===== config.mk =====
export PLATFORM = ihp-sg13g2
export DESIGN_NAME = hazard_scoreboard
export DESIGN_NICKNAME = d
export VERILOG_FILES = /design/src/rtl/hazard_pkg.sv /design/src/rtl/hazard_fwd_sel.sv /design/src/rtl/hazard_scoreboard.sv
export SDC_FILE = /design/constraint.sdc
export NUM_CORES = 1
export LEC_CHECK = 0
export ABC_AREA = 1
export BUFFER_PORTS_ARGS = -buffer_cell sg13g2_buf_2
export CORE_MARGIN = 25
export CORE_UTILIZATION = 55
export DETAILED_ROUTE_END_ITERATION = 12
export PLACE_DENSITY = 0.78
export SETUP_SLACK_MARGIN = 0.05
export SYNTH_ARGS = -nofsm -noshare
export SYNTH_HDL_FRONTEND = slang
export SYNTH_SLANG_ARGS = --single-unit

===== constraint.sdc =====
create_clock -name clk -period 1.9 [get_ports clk]
set_clock_uncertainty 0.05 [all_clocks]
set_input_delay 0.285 -clock clk [delete_from_list [all_inputs] [get_ports clk]]
set_output_delay 0.285 -clock clk [all_outputs]
set_load 0.02 [all_outputs]

===== src/rtl/hazard_pkg.sv =====
// hazard_pkg: forward-select encodings, "operand not read" marker and the
// shadow-stage record shared by hazard_scoreboard and hazard_fwd_sel.
package hazard_pkg;

  // Record field widths; the scoreboard parameters default to these.
  localparam int HZ_RA_W = 5;
  localparam int HZ_T_W  = 2;

  // Forward-select encodings (D uses all four, E uses RF/W/M).
  localparam logic [1:0] FWD_RF = 2'd0;
  localparam logic [1:0] FWD_W  = 2'd1;
  localparam logic [1:0] FWD_M  = 2'd2;
  localparam logic [1:0] FWD_E  = 2'd3;

  // Tuse value meaning "this operand is not read".
  localparam logic [HZ_T_W-1:0] TUSE_NONE = '1;

  // Tags carried down the pipe for one instruction; all-zero is a bubble.
  typedef struct packed {
    logic [HZ_RA_W-1:0] rs;
    logic [HZ_RA_W-1:0] rt;
    logic [HZ_RA_W-1:0] dst;
    logic [HZ_T_W-1:0]  tnew;
  } stage_t;

  // Tnew one stage later: count down, stick at zero.
  function automatic logic [HZ_T_W-1:0] tnew_dec(input logic [HZ_T_W-1:0] t);
    return (t == '0) ? '0 : t - 1'b1;
  endfunction

endpackage


===== src/rtl/hazard_fwd_sel.sv =====
// hazard_fwd_sel: nearest-hit priority selector for one source operand.
// Finds the youngest stage (E > M > W) writing the operand, forwards it when
// its result is ready and flags a stall when the consumer needs it too early.
module hazard_fwd_sel
  import hazard_pkg::*;
#(
  parameter int RA_W  = HZ_RA_W,
  parameter int T_W   = HZ_T_W,
  parameter bit USE_E = 1'b1     // 0 for operands that already sit in E
) (
  input  logic [RA_W-1:0] src,
  input  logic [T_W-1:0]  tuse,
  input  logic [RA_W-1:0] dst_e,
  input  logic [T_W-1:0]  tnew_e,
  input  logic [RA_W-1:0] dst_m,
  input  logic [T_W-1:0]  tnew_m,
  input  logic [RA_W-1:0] dst_w,
  input  logic [T_W-1:0]  tnew_w,
  output logic [1:0]      fwd,
  output logic            stall
);

  logic [1:0]     hit_stage;
  logic [T_W-1:0] hit_tnew;

  // Nearest producing stage; register 0 never matches anything.
  always_comb begin
    hit_stage = FWD_RF;
    hit_tnew  = '0;
    if (src != '0) begin
      if (USE_E && (dst_e == src)) begin
        hit_stage = FWD_E;
        hit_tnew  = tnew_e;
      end else if (dst_m == src) begin
        hit_stage = FWD_M;
        hit_tnew  = tnew_m;
      end else if (dst_w == src) begin
        hit_stage = FWD_W;
        hit_tnew  = tnew_w;
      end
    end
  end

  // Forward only a ready result; stall if it will still be late next cycle.
  always_comb begin
    fwd   = (hit_tnew == '0) ? hit_stage : FWD_RF;
    stall = 1'b0;
    if (tuse != TUSE_NONE) begin
      case (hit_stage)
        FWD_E:   stall = (hit_tnew > tuse);
        FWD_M:   stall = (hit_tnew > T_W'(1)) && ((hit_tnew - T_W'(1)) > tuse);
        default: stall = 1'b0;
      endcase
    end
  end

endmodule


===== src/rtl/hazard_scoreboard.sv =====
// hazard_scoreboard: Tuse/Tnew hazard unit for the 5-stage F/D/E/M/W pipe.
// D-stage tags are shadowed through E/M/W; stall and forward selects are
// combinational from those shadows plus the D inputs.
// Optional macro HAZARD_MDU_EN adds the mult/div busy window and its stall.
module hazard_scoreboard
  import hazard_pkg::*;
#(
  parameter int RA_W        = HZ_RA_W,
  parameter int T_W         = HZ_T_W,
  parameter int MULT_CYCLES = 5,
  parameter int DIV_CYCLES  = 10
) (
  input  logic            clk,
  input  logic            reset,
  input  logic [RA_W-1:0] rs_d,
  input  logic [RA_W-1:0] rt_d,
  input  logic [T_W-1:0]  tuse_rs_d,
  input  logic [T_W-1:0]  tuse_rt_d,
  input  logic [RA_W-1:0] dst_d,
  input  logic [T_W-1:0]  tnew_d,
  input  logic            md_start_d,
  input  logic            md_div_d,
  input  logic            md_use_d,
  output logic            stall,
  output logic [1:0]      fwd_rs_d,
  output logic [1:0]      fwd_rt_d,
  output logic [1:0]      fwd_rs_e,
  output logic [1:0]      fwd_rt_e,
  output logic            fwd_rt_m,
  output logic            md_busy
);

  stage_t e_reg, m_reg, w_reg;
  stage_t e_next, m_next, w_next;

  logic       hz_stall;
  logic       md_stall;

  logic [RA_W-1:0] op_src  [4];
  logic [T_W-1:0]  op_tuse [4];
  logic [1:0]      op_fwd  [4];
  logic [3:0]      op_stall;

  // Pipe advance: bubble into E on stall, tnew counts down per stage.
  always_comb begin
    e_next = '0;
    if (!stall) begin
      e_next.rs   = rs_d;
      e_next.rt   = rt_d;
      e_next.dst  = dst_d;
      e_next.tnew = tnew_d;
    end
    m_next      = e_reg;
    m_next.tnew = tnew_dec(e_reg.tnew);
    w_next      = m_reg;
    w_next.tnew = tnew_dec(m_reg.tnew);
  end

  // Shadow registers; reset empties the pipe and overrides any stall.
  always_ff @(posedge clk) begin
    if (reset) begin
      e_reg <= '0;
      m_reg <= '0;
      w_reg <= '0;
    end else begin
      e_reg <= e_next;
      m_reg <= m_next;
      w_reg <= w_next;
    end
  end

  // Operand list: 0/1 are the D sources, 2/3 the E sources (never stall).
  always_comb begin
    op_src[0]  = rs_d;
    op_src[1]  = rt_d;
    op_src[2]  = e_reg.rs;
    op_src[3]  = e_reg.rt;
    op_tuse[0] = tuse_rs_d;
    op_tuse[1] = tuse_rt_d;
    op_tuse[2] = TUSE_NONE;
    op_tuse[3] = TUSE_NONE;
  end

  genvar gi;
  generate
    for (gi = 0; gi < 4; gi++) begin : g_sel
      hazard_fwd_sel #(
        .RA_W  (RA_W),
        .T_W   (T_W),
        .USE_E (gi < 2)
      ) u_sel (
        .src    (op_src[gi]),
        .tuse   (op_tuse[gi]),
        .dst_e  (e_reg.dst),
        .tnew_e (e_reg.tnew),
        .dst_m  (m_reg.dst),
        .tnew_m (m_reg.tnew),
        .dst_w  (w_reg.dst),
        .tnew_w (w_reg.tnew),
        .fwd    (op_fwd[gi]),
        .stall  (op_stall[gi])
      );
    end
  endgenerate

  assign hz_stall = |op_stall;
  assign stall    = hz_stall | md_stall;
  assign fwd_rs_d = op_fwd[0];
  assign fwd_rt_d = op_fwd[1];
  assign fwd_rs_e = op_fwd[2];
  assign fwd_rt_e = op_fwd[3];
  assign fwd_rt_m = (m_reg.rt != '0) && (w_reg.dst == m_reg.rt);

  // Shadow source fields past the last consumer are kept for debug visibility.
  logic shadow_unused;
  assign shadow_unused = ^{m_reg.rs, w_reg.rs, w_reg.rt};

`ifdef HAZARD_MDU_EN
  localparam int MD_MAX   = (DIV_CYCLES > MULT_CYCLES) ? DIV_CYCLES : MULT_CYCLES;
  localparam int MD_CNT_W = $clog2(MD_MAX + 1);

  logic                md_start_e_reg;
  logic                md_div_e_reg;
  logic [MD_CNT_W-1:0] md_cnt_reg;

  // MDU window: flag follows the op into E, counter loads behind it and drains.
  always_ff @(posedge clk) begin
    if (reset) begin
      md_start_e_reg <= 1'b0;
      md_div_e_reg   <= 1'b0;
      md_cnt_reg     <= '0;
    end else begin
      md_start_e_reg <= md_start_d & ~stall;
      md_div_e_reg   <= md_div_d & ~stall;
      if (md_start_e_reg)
        md_cnt_reg <= md_div_e_reg ? MD_CNT_W'(DIV_CYCLES) : MD_CNT_W'(MULT_CYCLES);
      else if (md_cnt_reg != '0)
        md_cnt_reg <= md_cnt_reg - 1'b1;
    end
  end

  assign md_busy  = (md_cnt_reg != '0) | md_start_e_reg;
  assign md_stall = md_use_d & md_busy;
`else
  localparam int MD_UNUSED_CYCLES = MULT_CYCLES + DIV_CYCLES;
  logic md_inputs_unused;
  assign md_inputs_unused = ^{md_start_d, md_div_d, md_use_d};
  assign md_busy  = 1'b0;
  assign md_stall = 1'b0;
`endif

endmodule


==> flow_summary.toml, run 1 <==
[placed_design]
post-dp-hpwl_mm = 5.98
dpl_cell_area_um2 = 4650
place_ws_ns = 0.125
placed_cells = 337
place.gp.congestion = 0.494
buffer_ports.inserted = 32

[pwr]
power_frac_clock_pct = 21.5
cellPowerDensity_nw_per_um2 = 328
power_report.internal_total_mw = 1.34
vdd.ir_drop.worst_v = 0.00247
leakagePower_nw = 164
combinational_share_of_power_pct = 12.5
switchingPower_mw = 0.299
p_sw_share_pct = 18.3
power.share.sequential_pct = 66.0

[final_layout]
flip_flop_count_of_the_largest_register_all_copies_and_words_added = 17
post_route_cells_drive_above_1_share_pct = 23.7
stdcell_count = 371
final_instance_area_um2 = 4980
antenna_cells_inserted = 0
area.sequential_um2 = 1790
net_count_reported_at_finish = 395
area_growth_pct = 17.1
multi_input_comb_area_um2 = 2150
nFillCells = 379

[grt]
grt_antenna_before_repair = 0
largest_net_degree_at_the_start_of_global_routing = 9
globalRouteOverflowTotal = 0
global_route.usage.total_pct = 5.59
first_global_vias = 1836
global_route_wire_length_before_repair_mm = 11.8

[sta]
slew_headroom_pct = 89.1
holdWs_ns = 0.159
finalCritPeriodShare_pct = 90.4
setup_slack_ns = 0.183
finalCriticalPeriod_ns = 1.72
setup-violations-final = 0
worstMarginPinSlew_ns = 0.273
fanout_violations = 0
rsz0062_at_grt = "yes"
maxSlewViolCount = 0
timing.setup.tns_ns = 0
hold_viol_final = 0
clock.fmax_ghz = 0.583

[die]
well_tap_count = 0
rows = 22
floorplan.initialDensity_pct = 58.6
top_level_ports = 37
die-area_um2 = 19000
die_height_um = 138
die-width_um = 138
core_area_um2 = 7260

[synth]
yosys-top-cells-count = "dfrbpq_1 (36), xnor2_1 (35), nor2_1 (28)"
ys_seq_area_share_pct = 41.5
ys_warn_count = 1
synth.avg_cell_area_um2 = 15.5
post_synthesis_instance_area_um2 = 4250
postSynthCellCount = 275
synth.top_cell.area_share_pct = 41.5
synthMostInstantiatedCell = "dfrbpq_1"
synth.top_cells.by_area = "dfrbpq_1 (41%), xnor2_1 (12%), nor2_1 (4.8%)"
synth_cell_type_count = 29
synth_flop_cell = "dfrbpq_1"
synth.ff_latch_count = 36
synthDominantAreaCellType = "dfrbpq_1"

[clock_tree]
path_clk_slew_ns = 0.04
h-tree-depth = 3
cts-root-buf = "buf_4"
cts_buffer_depth = 2
tritoncts = "built"
cts_num_sinks = 36
latest_clock_arrival_within_the_worst_skew_pair_ns = 0.22
cts_made_buffers = 9

[worst_setup_path]
crit_fanout = 5
setup.worst_path.end_class = "primary output"
critPathLaunchType = "register"
crit_path_arrival_time_ns = 1.38
path_class = "reg2out"
worstPathRequired_ns = 1.56

[routing]
remaining_drc_errors = 0
wl_per_cell_um = 20.9
route.metal4.wl_um = 397
route.layer.metal2.wl_mm = 4.27
remaining_number_of_nets_flagged_by_the_antenna_check_after_routing = 0
detailroute.wirelength.metal3_mm = 3.05
viasPerCell = 5.13
totalWireLength_mm = 7.74
detail_route.first_pass.iterations = 4
maxUsedRoutingLayer = "Metal5"
drt_first_iter_violations = 137
route.vias.total = 1905

[hold_path]
min-delay-path-class = "in2reg"

[run_status]
outcome = "finished clean"

[job]
drv_cap = 0
final cells by class:
class / instances / share of cell area, %
tie cells: 37 / 5.39
multi-input cells: 205 / 43.2
inverters: 22 / 2.44
repair buffers: 58 / 10.1
clock buffers: 9 / 2.62
clock inverters: 4 / 0.437
flip-flops and latches: 36 / 35.8
critical path, stage by stage, from the launching register on:
cell and delay, ns:
dfrbpq_2 0.23, xor2_1 0.12, nor2_2 0.09, nor2b_2 0.16, a21oi_1 0.08, nand2_1 0.05, nand2_2 0.07, nor2_2 0.06
nand2_1 0.06, nand2_1 0.05, nand2_2 0.06, nand2_1 0.04, buf_2 0.09
per-stage QoR:
stage               utilization (%)  power [mW]
floorplan                         -        1.23
global placement               64.0        1.27
detailed placement             64.0        1.28
CTS                            66.2        1.63
global route                   68.6        1.71
finish                         68.6        1.64
layout by cell type, fill, tap and decap left out, drive strengths merged, types with 3 or more instances in the layout:
cell / n
a21oi: 11
a22oi: 5
buf: 67
dfrbpq: 36
inv: 26
nand2: 37
nand3: 11
nor2: 33
nor2b: 32
nor3: 10
nor4: 7
o21ai: 3
or2: 3
tiehi: 36
xnor2: 35
xor2: 12
logic make-up (layout without fill, tap and decap cells):
group / Yosys count / count (layout) / synth area share, %
xor+xnor: 47 / 47 / 16.0
compound gates: 19 / 19 / 4.26
buf+inv: 32 / 93 / 7.76
flops: 36 / 36 / 41.5
simple gates: 139 / 139 / 30.2
other cells: 2 / 37 / 0.341
final timing paths:
check / startpoint / end / slack (ns) / cells past startpoint
worst max-delay path: m_reg[5] / stall / 0.18 / 12
worst min-delay path: tnew_d[0] / e_reg[0] / 0.16 / 2
worst max register to register: m_reg[6] / e_reg[3] / 0.28 / 14
worst min register to register: e_reg[0] / m_reg[0] / 0.22 / 1
power by group through the flow:
stage / Sequential (mW) / Combinational [mW] / Clock (mW)
2_1_floorplan: 1.08 / 0.149 / 0
3_3_place_gp: 1.09 / 0.186 / 0
3_5_place_dp: 1.09 / 0.192 / 0
4_1_cts: 1.08 / 0.193 / 0.359
5_1_grt: 1.08 / 0.227 / 0.398
6_report: 1.08 / 0.204 / 0.352
repair_timing:
action | in CTS | in global routing
pin swaps | 0 | 10
gates resized for setup | 4 | 10
endpoints found under the setup margin | 1 | 5
setup buffers | 0 | 21
hold buffers | 0 | 0
metal layers:
layer,track usage [%],vias to the layer above
Metal5,0,-
Metal2,14.5,781
Metal4,0,2
Metal1,-,1052
Metal3,8.48,70
Note: power is estimated with default switching activity, not from simulation.
==> inputs of run 2 (changes only) <==
--- a/config.mk
+++ b/config.mk
@@ -8,9 +8,8 @@
 export ABC_AREA = 1
 export BUFFER_PORTS_ARGS = -buffer_cell sg13g2_buf_2
 export CORE_MARGIN = 25
-export CORE_UTILIZATION = 55
+export CORE_UTILIZATION = 40
 export DETAILED_ROUTE_END_ITERATION = 12
-export PLACE_DENSITY = 0.78
 export SETUP_SLACK_MARGIN = 0.05
 export SYNTH_ARGS = -nofsm -noshare
 export SYNTH_HDL_FRONTEND = slang
==> flow_summary.toml, run 2 (synthesis results as in run 1) <==
[final_layout]
commonest_non_fill_non_tap_cell_in_the_layout = "tiehi"
antenna_cells_inserted = 0
flip_flop_count_of_the_largest_register_all_copies_and_words_added = 17
layout.cells.most_common_list = "tiehi (36), xnor2_1 (35), buf_2 (32)"
post_route_cells_drive_above_1_share_pct = 24.5
nFillCells = 615
final_instance_area_um2 = 4960
area_growth_pct = 16.6
net_count_reported_at_finish = 391

[pwr]
vdd.ir_drop.worst_v = 0.00340
leakagePower_nw = 335
cellPowerDensity_nw_per_um2 = 330

[sta]
clock.fmax_ghz = 0.566
maxSlewViolCount = 0
finalCritPeriodShare_pct = 93.0
setup-violations-final = 0
holdWs_ns = 0.160
rsz0062_at_grt = "yes"
worstMarginPinSlew_ns = 0.299
slew_headroom_pct = 88.1
timing.setup.tns_ns = 0
hold_viol_final = 0
fanout_violations = 0
finalCriticalPeriod_ns = 1.77

[grt]
global_route.usage.total_pct = 4.64
globalRouteOverflowTotal = 0
grt_antenna_before_repair = 0
global_route_wire_length_before_repair_mm = 12.1
largest_net_degree_at_the_start_of_global_routing = 9
first_global_vias = 1897

[worst_setup_path]
critPathLaunchType = "register"
crit_fanout = 5
worstPathRequired_ns = 1.56
path_class = "reg2out"
setup.worst_path.end_class = "primary output"
crit_path_arrival_time_ns = 1.43

[die]
top_level_ports = 37
core_area_um2 = 10000
rows = 26
floorplan.initialDensity_pct = 42.3
die-width_um = 153
die_height_um = 153
well_tap_count = 0
die-area_um2 = 23500

[routing]
route.vias.total = 1886
viasPerCell = 5.14
remaining_number_of_nets_flagged_by_the_antenna_check_after_routing = 0
wl_per_cell_um = 21.6
detail_route.first_pass.iterations = 4
remaining_drc_errors = 0
totalWireLength_mm = 7.93
drt_first_iter_violations = 98

[clock_tree]
cts_made_buffers = 9
h-tree-depth = 3
tritoncts = "built"
cts_num_sinks = 36
cts-root-buf = "buf_4"
latest_clock_arrival_within_the_worst_skew_pair_ns = 0.22
cts_buffer_depth = 2
path_clk_slew_ns = 0.04

[run_status]
outcome = "finished clean"

[placed_design]
buffer_ports.inserted = 32
dpl_cell_area_um2 = 4660
post-dp-hpwl_mm = 6.22
place.gp.congestion = 0.487

[job]
drv_cap = 0

[hold_path]
min-delay-path-class = "in2reg"
run 2: cell types whose count changed in the layout (fill, tap and decap cells not counted):
cell      delta
nor4_1       -1
buf_1        -4
dfrbpq_2     -1
dfrbpq_1     +1
nand2_2      +2
nor4_2       +1
buf_8        -1
buf_4        +1
nand2_1      -2
run 2: final cells by class:
cell class | instances | area (µm²) | share of cell area, %
multi-input cells | 205 | 2170 | 43.8
flip-flops and latches | 36 | 1780 | 35.9
repair buffers | 54 | 464 | 9.36
tie cells | 37 | 269 | 5.41
clock buffers | 9 | 131 | 2.63
inverters | 22 | 122 | 2.45
clock inverters | 4 | 21.8 | 0.439
run 2: critical path, cell delays in order (launching register included):
cell      delay (ns)
dfrbpq_2        0.23
xor2_1          0.12
nor2_2          0.09
nor2b_2         0.15
a21oi_1         0.08
nand2_1         0.06
nand2_2         0.07
nand2_1         0.06
nand2_1         0.08
nor2_2          0.08
nand2_2         0.06
nand2_1         0.04
buf_2           0.10
run 2: worst paths after layout:
kind,from,to,slack [ns],cells past startpoint
worst max-delay path,m_reg[5],stall,0.13,12
worst min-delay path,tnew_d[0],e_reg[0],0.16,2
worst max register to register,m_reg[5],e_reg[4],0.27,14
worst min register to register,e_reg[0],m_reg[0],0.20,1
run 2: per-layer routing:
metal | vias to the layer above | track usage [%] | wire length (µm)
Metal1 | 1045 | - | -
Metal2 | 810 | 12.0 | 4390
Metal3 | 31 | 7.16 | 3390
Metal4 | 0 | 0 | 145
Metal5 | - | 0 | 0
run 2: where the power goes:
group	internal (mW)	switching [mW]
clock	0.180	0.175
combinational	0.0957	0.107
sequential	1.06	0.0207
total	1.33	0.304
run 2: per-stage QoR:
stage | utilization (%) | power (mW) | cells | setup slack, ns
floorplan | - | 1.23 | 310 | 0.514
global placement | 46.4 | 1.28 | 341 | 0.199
detailed placement | 46.4 | 1.28 | 341 | 0.155
CTS | 48.0 | 1.64 | 354 | 0.0560
global route | 49.4 | 1.71 | 367 | 0.0129
finish | 49.4 | 1.64 | 367 | 0.133
run 2: repair_timing:
action                                  4_1_cts  5_1_grt
setup buffers                                 0       13
hold buffers                                  0        0
pin swaps                                     0       12
endpoints found under the setup margin        1        6
gates resized for setup                       2       16
==> inputs of run 3 (changes only) <==
--- a/config.mk
+++ b/config.mk
@@ -8,9 +8,12 @@
 export ABC_AREA = 1
 export BUFFER_PORTS_ARGS = -buffer_cell sg13g2_buf_2
 export CORE_MARGIN = 25
-export CORE_UTILIZATION = 40
+export CORE_UTILIZATION = 58
 export DETAILED_ROUTE_END_ITERATION = 12
+export PLACE_DENSITY = 0.82
+export REMOVE_ABC_BUFFERS = 1
 export SETUP_SLACK_MARGIN = 0.05
+export SLEW_MARGIN = 20
 export SYNTH_ARGS = -nofsm -noshare
 export SYNTH_HDL_FRONTEND = slang
 export SYNTH_SLANG_ARGS = --single-unit
==> flow_summary.toml, run 3 (synthesis results as in run 1) <==
[die]
top_level_ports = 37
rows = 22
die-area_um2 = 18400
core_area_um2 = 7070
floorplan.initialDensity_pct = 60.2
die_height_um = 136
well_tap_count = 0
die-width_um = 136

[job]
drv_cap = 0

[grt]
first_global_vias = 1760
grt_antenna_before_repair = 0
globalRouteOverflowTotal = 0
largest_net_degree_at_the_start_of_global_routing = 9
global_route.usage.total_pct = 5.80
global_route_wire_length_before_repair_mm = 11.4

[final_layout]
post_route_cells_drive_above_1_share_pct = 23.2
net_count_reported_at_finish = 381
flip_flop_count_of_the_largest_register_all_copies_and_words_added = 17
layout.cells.most_common_list = "tiehi (36), xnor2_1 (35), buf_2 (33)"
commonest_non_fill_non_tap_cell_in_the_layout = "tiehi"
nFillCells = 350
final_instance_area_um2 = 4850
area_growth_pct = 14.0
stdcell_count = 357
antenna_cells_inserted = 0

[worst_setup_path]
worstPathRequired_ns = 1.56
critical_path_buf_inv_count = 1
path_class = "reg2out"
slowest_stage_delay_cp_ns = 0.25
worstSetupStartpoint = "m_reg[2]"
worstRegToRegCells = 14
setup.worst_path.end_class = "primary output"
rrSetupSlack_ns = 0.27
worst_r2r_endpoint = "e_reg[14]"
critPathLaunchType = "register"
crit_path_arrival_time_ns = 1.39
critical_path_cell_list = "xnor2_1 > nand3_1 > nor2b_2 > a21oi_1 > nand2_1 > nand2_2 > nor2_2 > nand2_1 > nand2_1 > nand2_2 > nand2_1 > buf_2"
critical_path.most_common_cell = "nand2_1"
crit_family = "simple AND/OR/NAND/NOR gates"
timing.rr.start = "m_reg[6]"
highest_delay_cell_along_the_critical_path = "dfrbpq_2"
crit_fanout = 5

[routing]
detail_route.first_pass.iterations = 4
remaining_drc_errors = 0
remaining_number_of_nets_flagged_by_the_antenna_check_after_routing = 0
route.vias.total = 1830
drt_first_iter_violations = 142
wl_per_cell_um = 20.9
totalWireLength_mm = 7.47
viasPerCell = 5.13

[hold_path]
whs_endpoint = "e_reg[2]"
hold_path_startpoint = "dst_d[0]"
min-delay-path-class = "in2reg"
min_delay_path_depth = 2

[placed_design]
place.gp.congestion = 0.508
dpl_cell_area_um2 = 4640
post-dp-hpwl_mm = 5.86
buffer_ports.inserted = 32
placed_cells = 339

[sta]
worstMarginPinSlew_ns = 0.231
setup-violations-final = 0
finalCritPeriodShare_pct = 90.8
finalCriticalPeriod_ns = 1.73
maxSlewViolCount = 0
hold_viol_final = 0
timing.setup.tns_ns = 0
holdWs_ns = 0.159
rsz0062_at_grt = "yes"
clock.fmax_ghz = 0.579
fanout_violations = 0
slew_headroom_pct = 90.8

[pwr]
vdd.ir_drop.worst_v = 0.00200
p_sw_share_pct = 18.8
report.power.total_mw = 1.64
cellPowerDensity_nw_per_um2 = 337
combinational_share_of_power_pct = 12.0
leakagePower_nw = 161
power_report.internal_total_mw = 1.33
power_frac_clock_pct = 22.2
switchingPower_mw = 0.308
power.share.sequential_pct = 65.9

[clock_tree]
cts_buffer_depth = 2
cts_num_sinks = 36
h-tree-depth = 3
tritoncts = "built"
cts-root-buf = "buf_4"
cts_hold_repair.buffers = 0
path_clk_slew_ns = 0.04
latest_clock_arrival_within_the_worst_skew_pair_ns = 0.23
cts_made_buffers = 9

[run_status]
outcome = "finished clean"
-- run 3: cell types whose count changed in the layout (fill, tap and decap cells not counted) --
cell / previous run / this run
buf_1: 20 / 11
buf_4: 11 / 9
dfrbpq_1: 25 / 27
dfrbpq_2: 11 / 9
nand2_1: 25 / 27
nand2_2: 12 / 10
buf_2: 32 / 33
nor2_1: 27 / 28
nor2_2: 6 / 5
nor4_1: 5 / 6
nor4_2: 2 / 1
-- run 3: worst max-delay path by stage --
stage	to	slack (ns)	cells past startpoint
floorplan	e_reg[0]	0.21	13
global placement	e_reg[11]	0.19	14
detailed placement	e_reg[2]	0.14	14
CTS	stall	0.05	12
global route	stall	-0.0006	12
finish	stall	0.17	12
-- run 3: per-stage QoR --
step / utilization [%] / worst slack (ns)
floorplan: - / 0.206
global placement: 65.7 / 0.191
detailed placement: 65.7 / 0.142
CTS: 67.8 / 0.0534
global route: 68.7 / -0.000626
finish: 68.7 / 0.174
-- run 3: area by class of cell --
cell class	instances	area, µm²	share of cell area, %
inverter	22	122	2.51
tie	37	269	5.53
clock inverter	4	21.8	0.449
sequential	36	1780	36.7
timing repair buffer	44	379	7.82
clock buffer	9	131	2.69
multi-input combinational	205	2150	44.3
-- run 3: worst reg2reg max path, delay by kind of cell (launching register included) --
| kind | cells | stage delay (ns) |
|---|---|---|
| xor gates and xnor gates | 1 | 0.14 |
| buffers and inverters | 1 | 0.22 |
| DFF | 1 | 0.23 |
| and+or+nand+nor | 12 | 0.88 |
-- run 3: repair_timing --
| action | 4_1_cts | 5_1_grt |
|---|---|---|
| resized for setup | 0 | 11 |
| setup endpoints to repair | 0 | 7 |
| setup buffers | 0 | 5 |
| endpoints found under the hold margin | 0 | 0 |
-- run 3: power groups by stage --
| stage | Sequential [mW] | Combinational [mW] | Clock [mW] |
|---|---|---|---|
| after floorplan | 1.08 | 0.132 | 0 |
| after detailed placement | 1.09 | 0.190 | 0 |
| after global placement | 1.09 | 0.185 | 0 |
| final | 1.08 | 0.196 | 0.363 |
| after global routing | 1.08 | 0.218 | 0.405 |
| after CTS | 1.08 | 0.191 | 0.371 |
-- run 3: metal layers --
| layer | up-vias | share of wire (%) | GRT usage [%] | wire (µm) |
|---|---|---|---|---|
| Metal1 | 1025 | - | - | - |
| Metal4 | 0 | 4.1 | 0 | 308 |
| Metal3 | 51 | 40 | 8.60 | 3020 |
| Metal5 | - | 0 | 0 | 0 |
| Metal2 | 754 | 55 | 15.4 | 4140 |
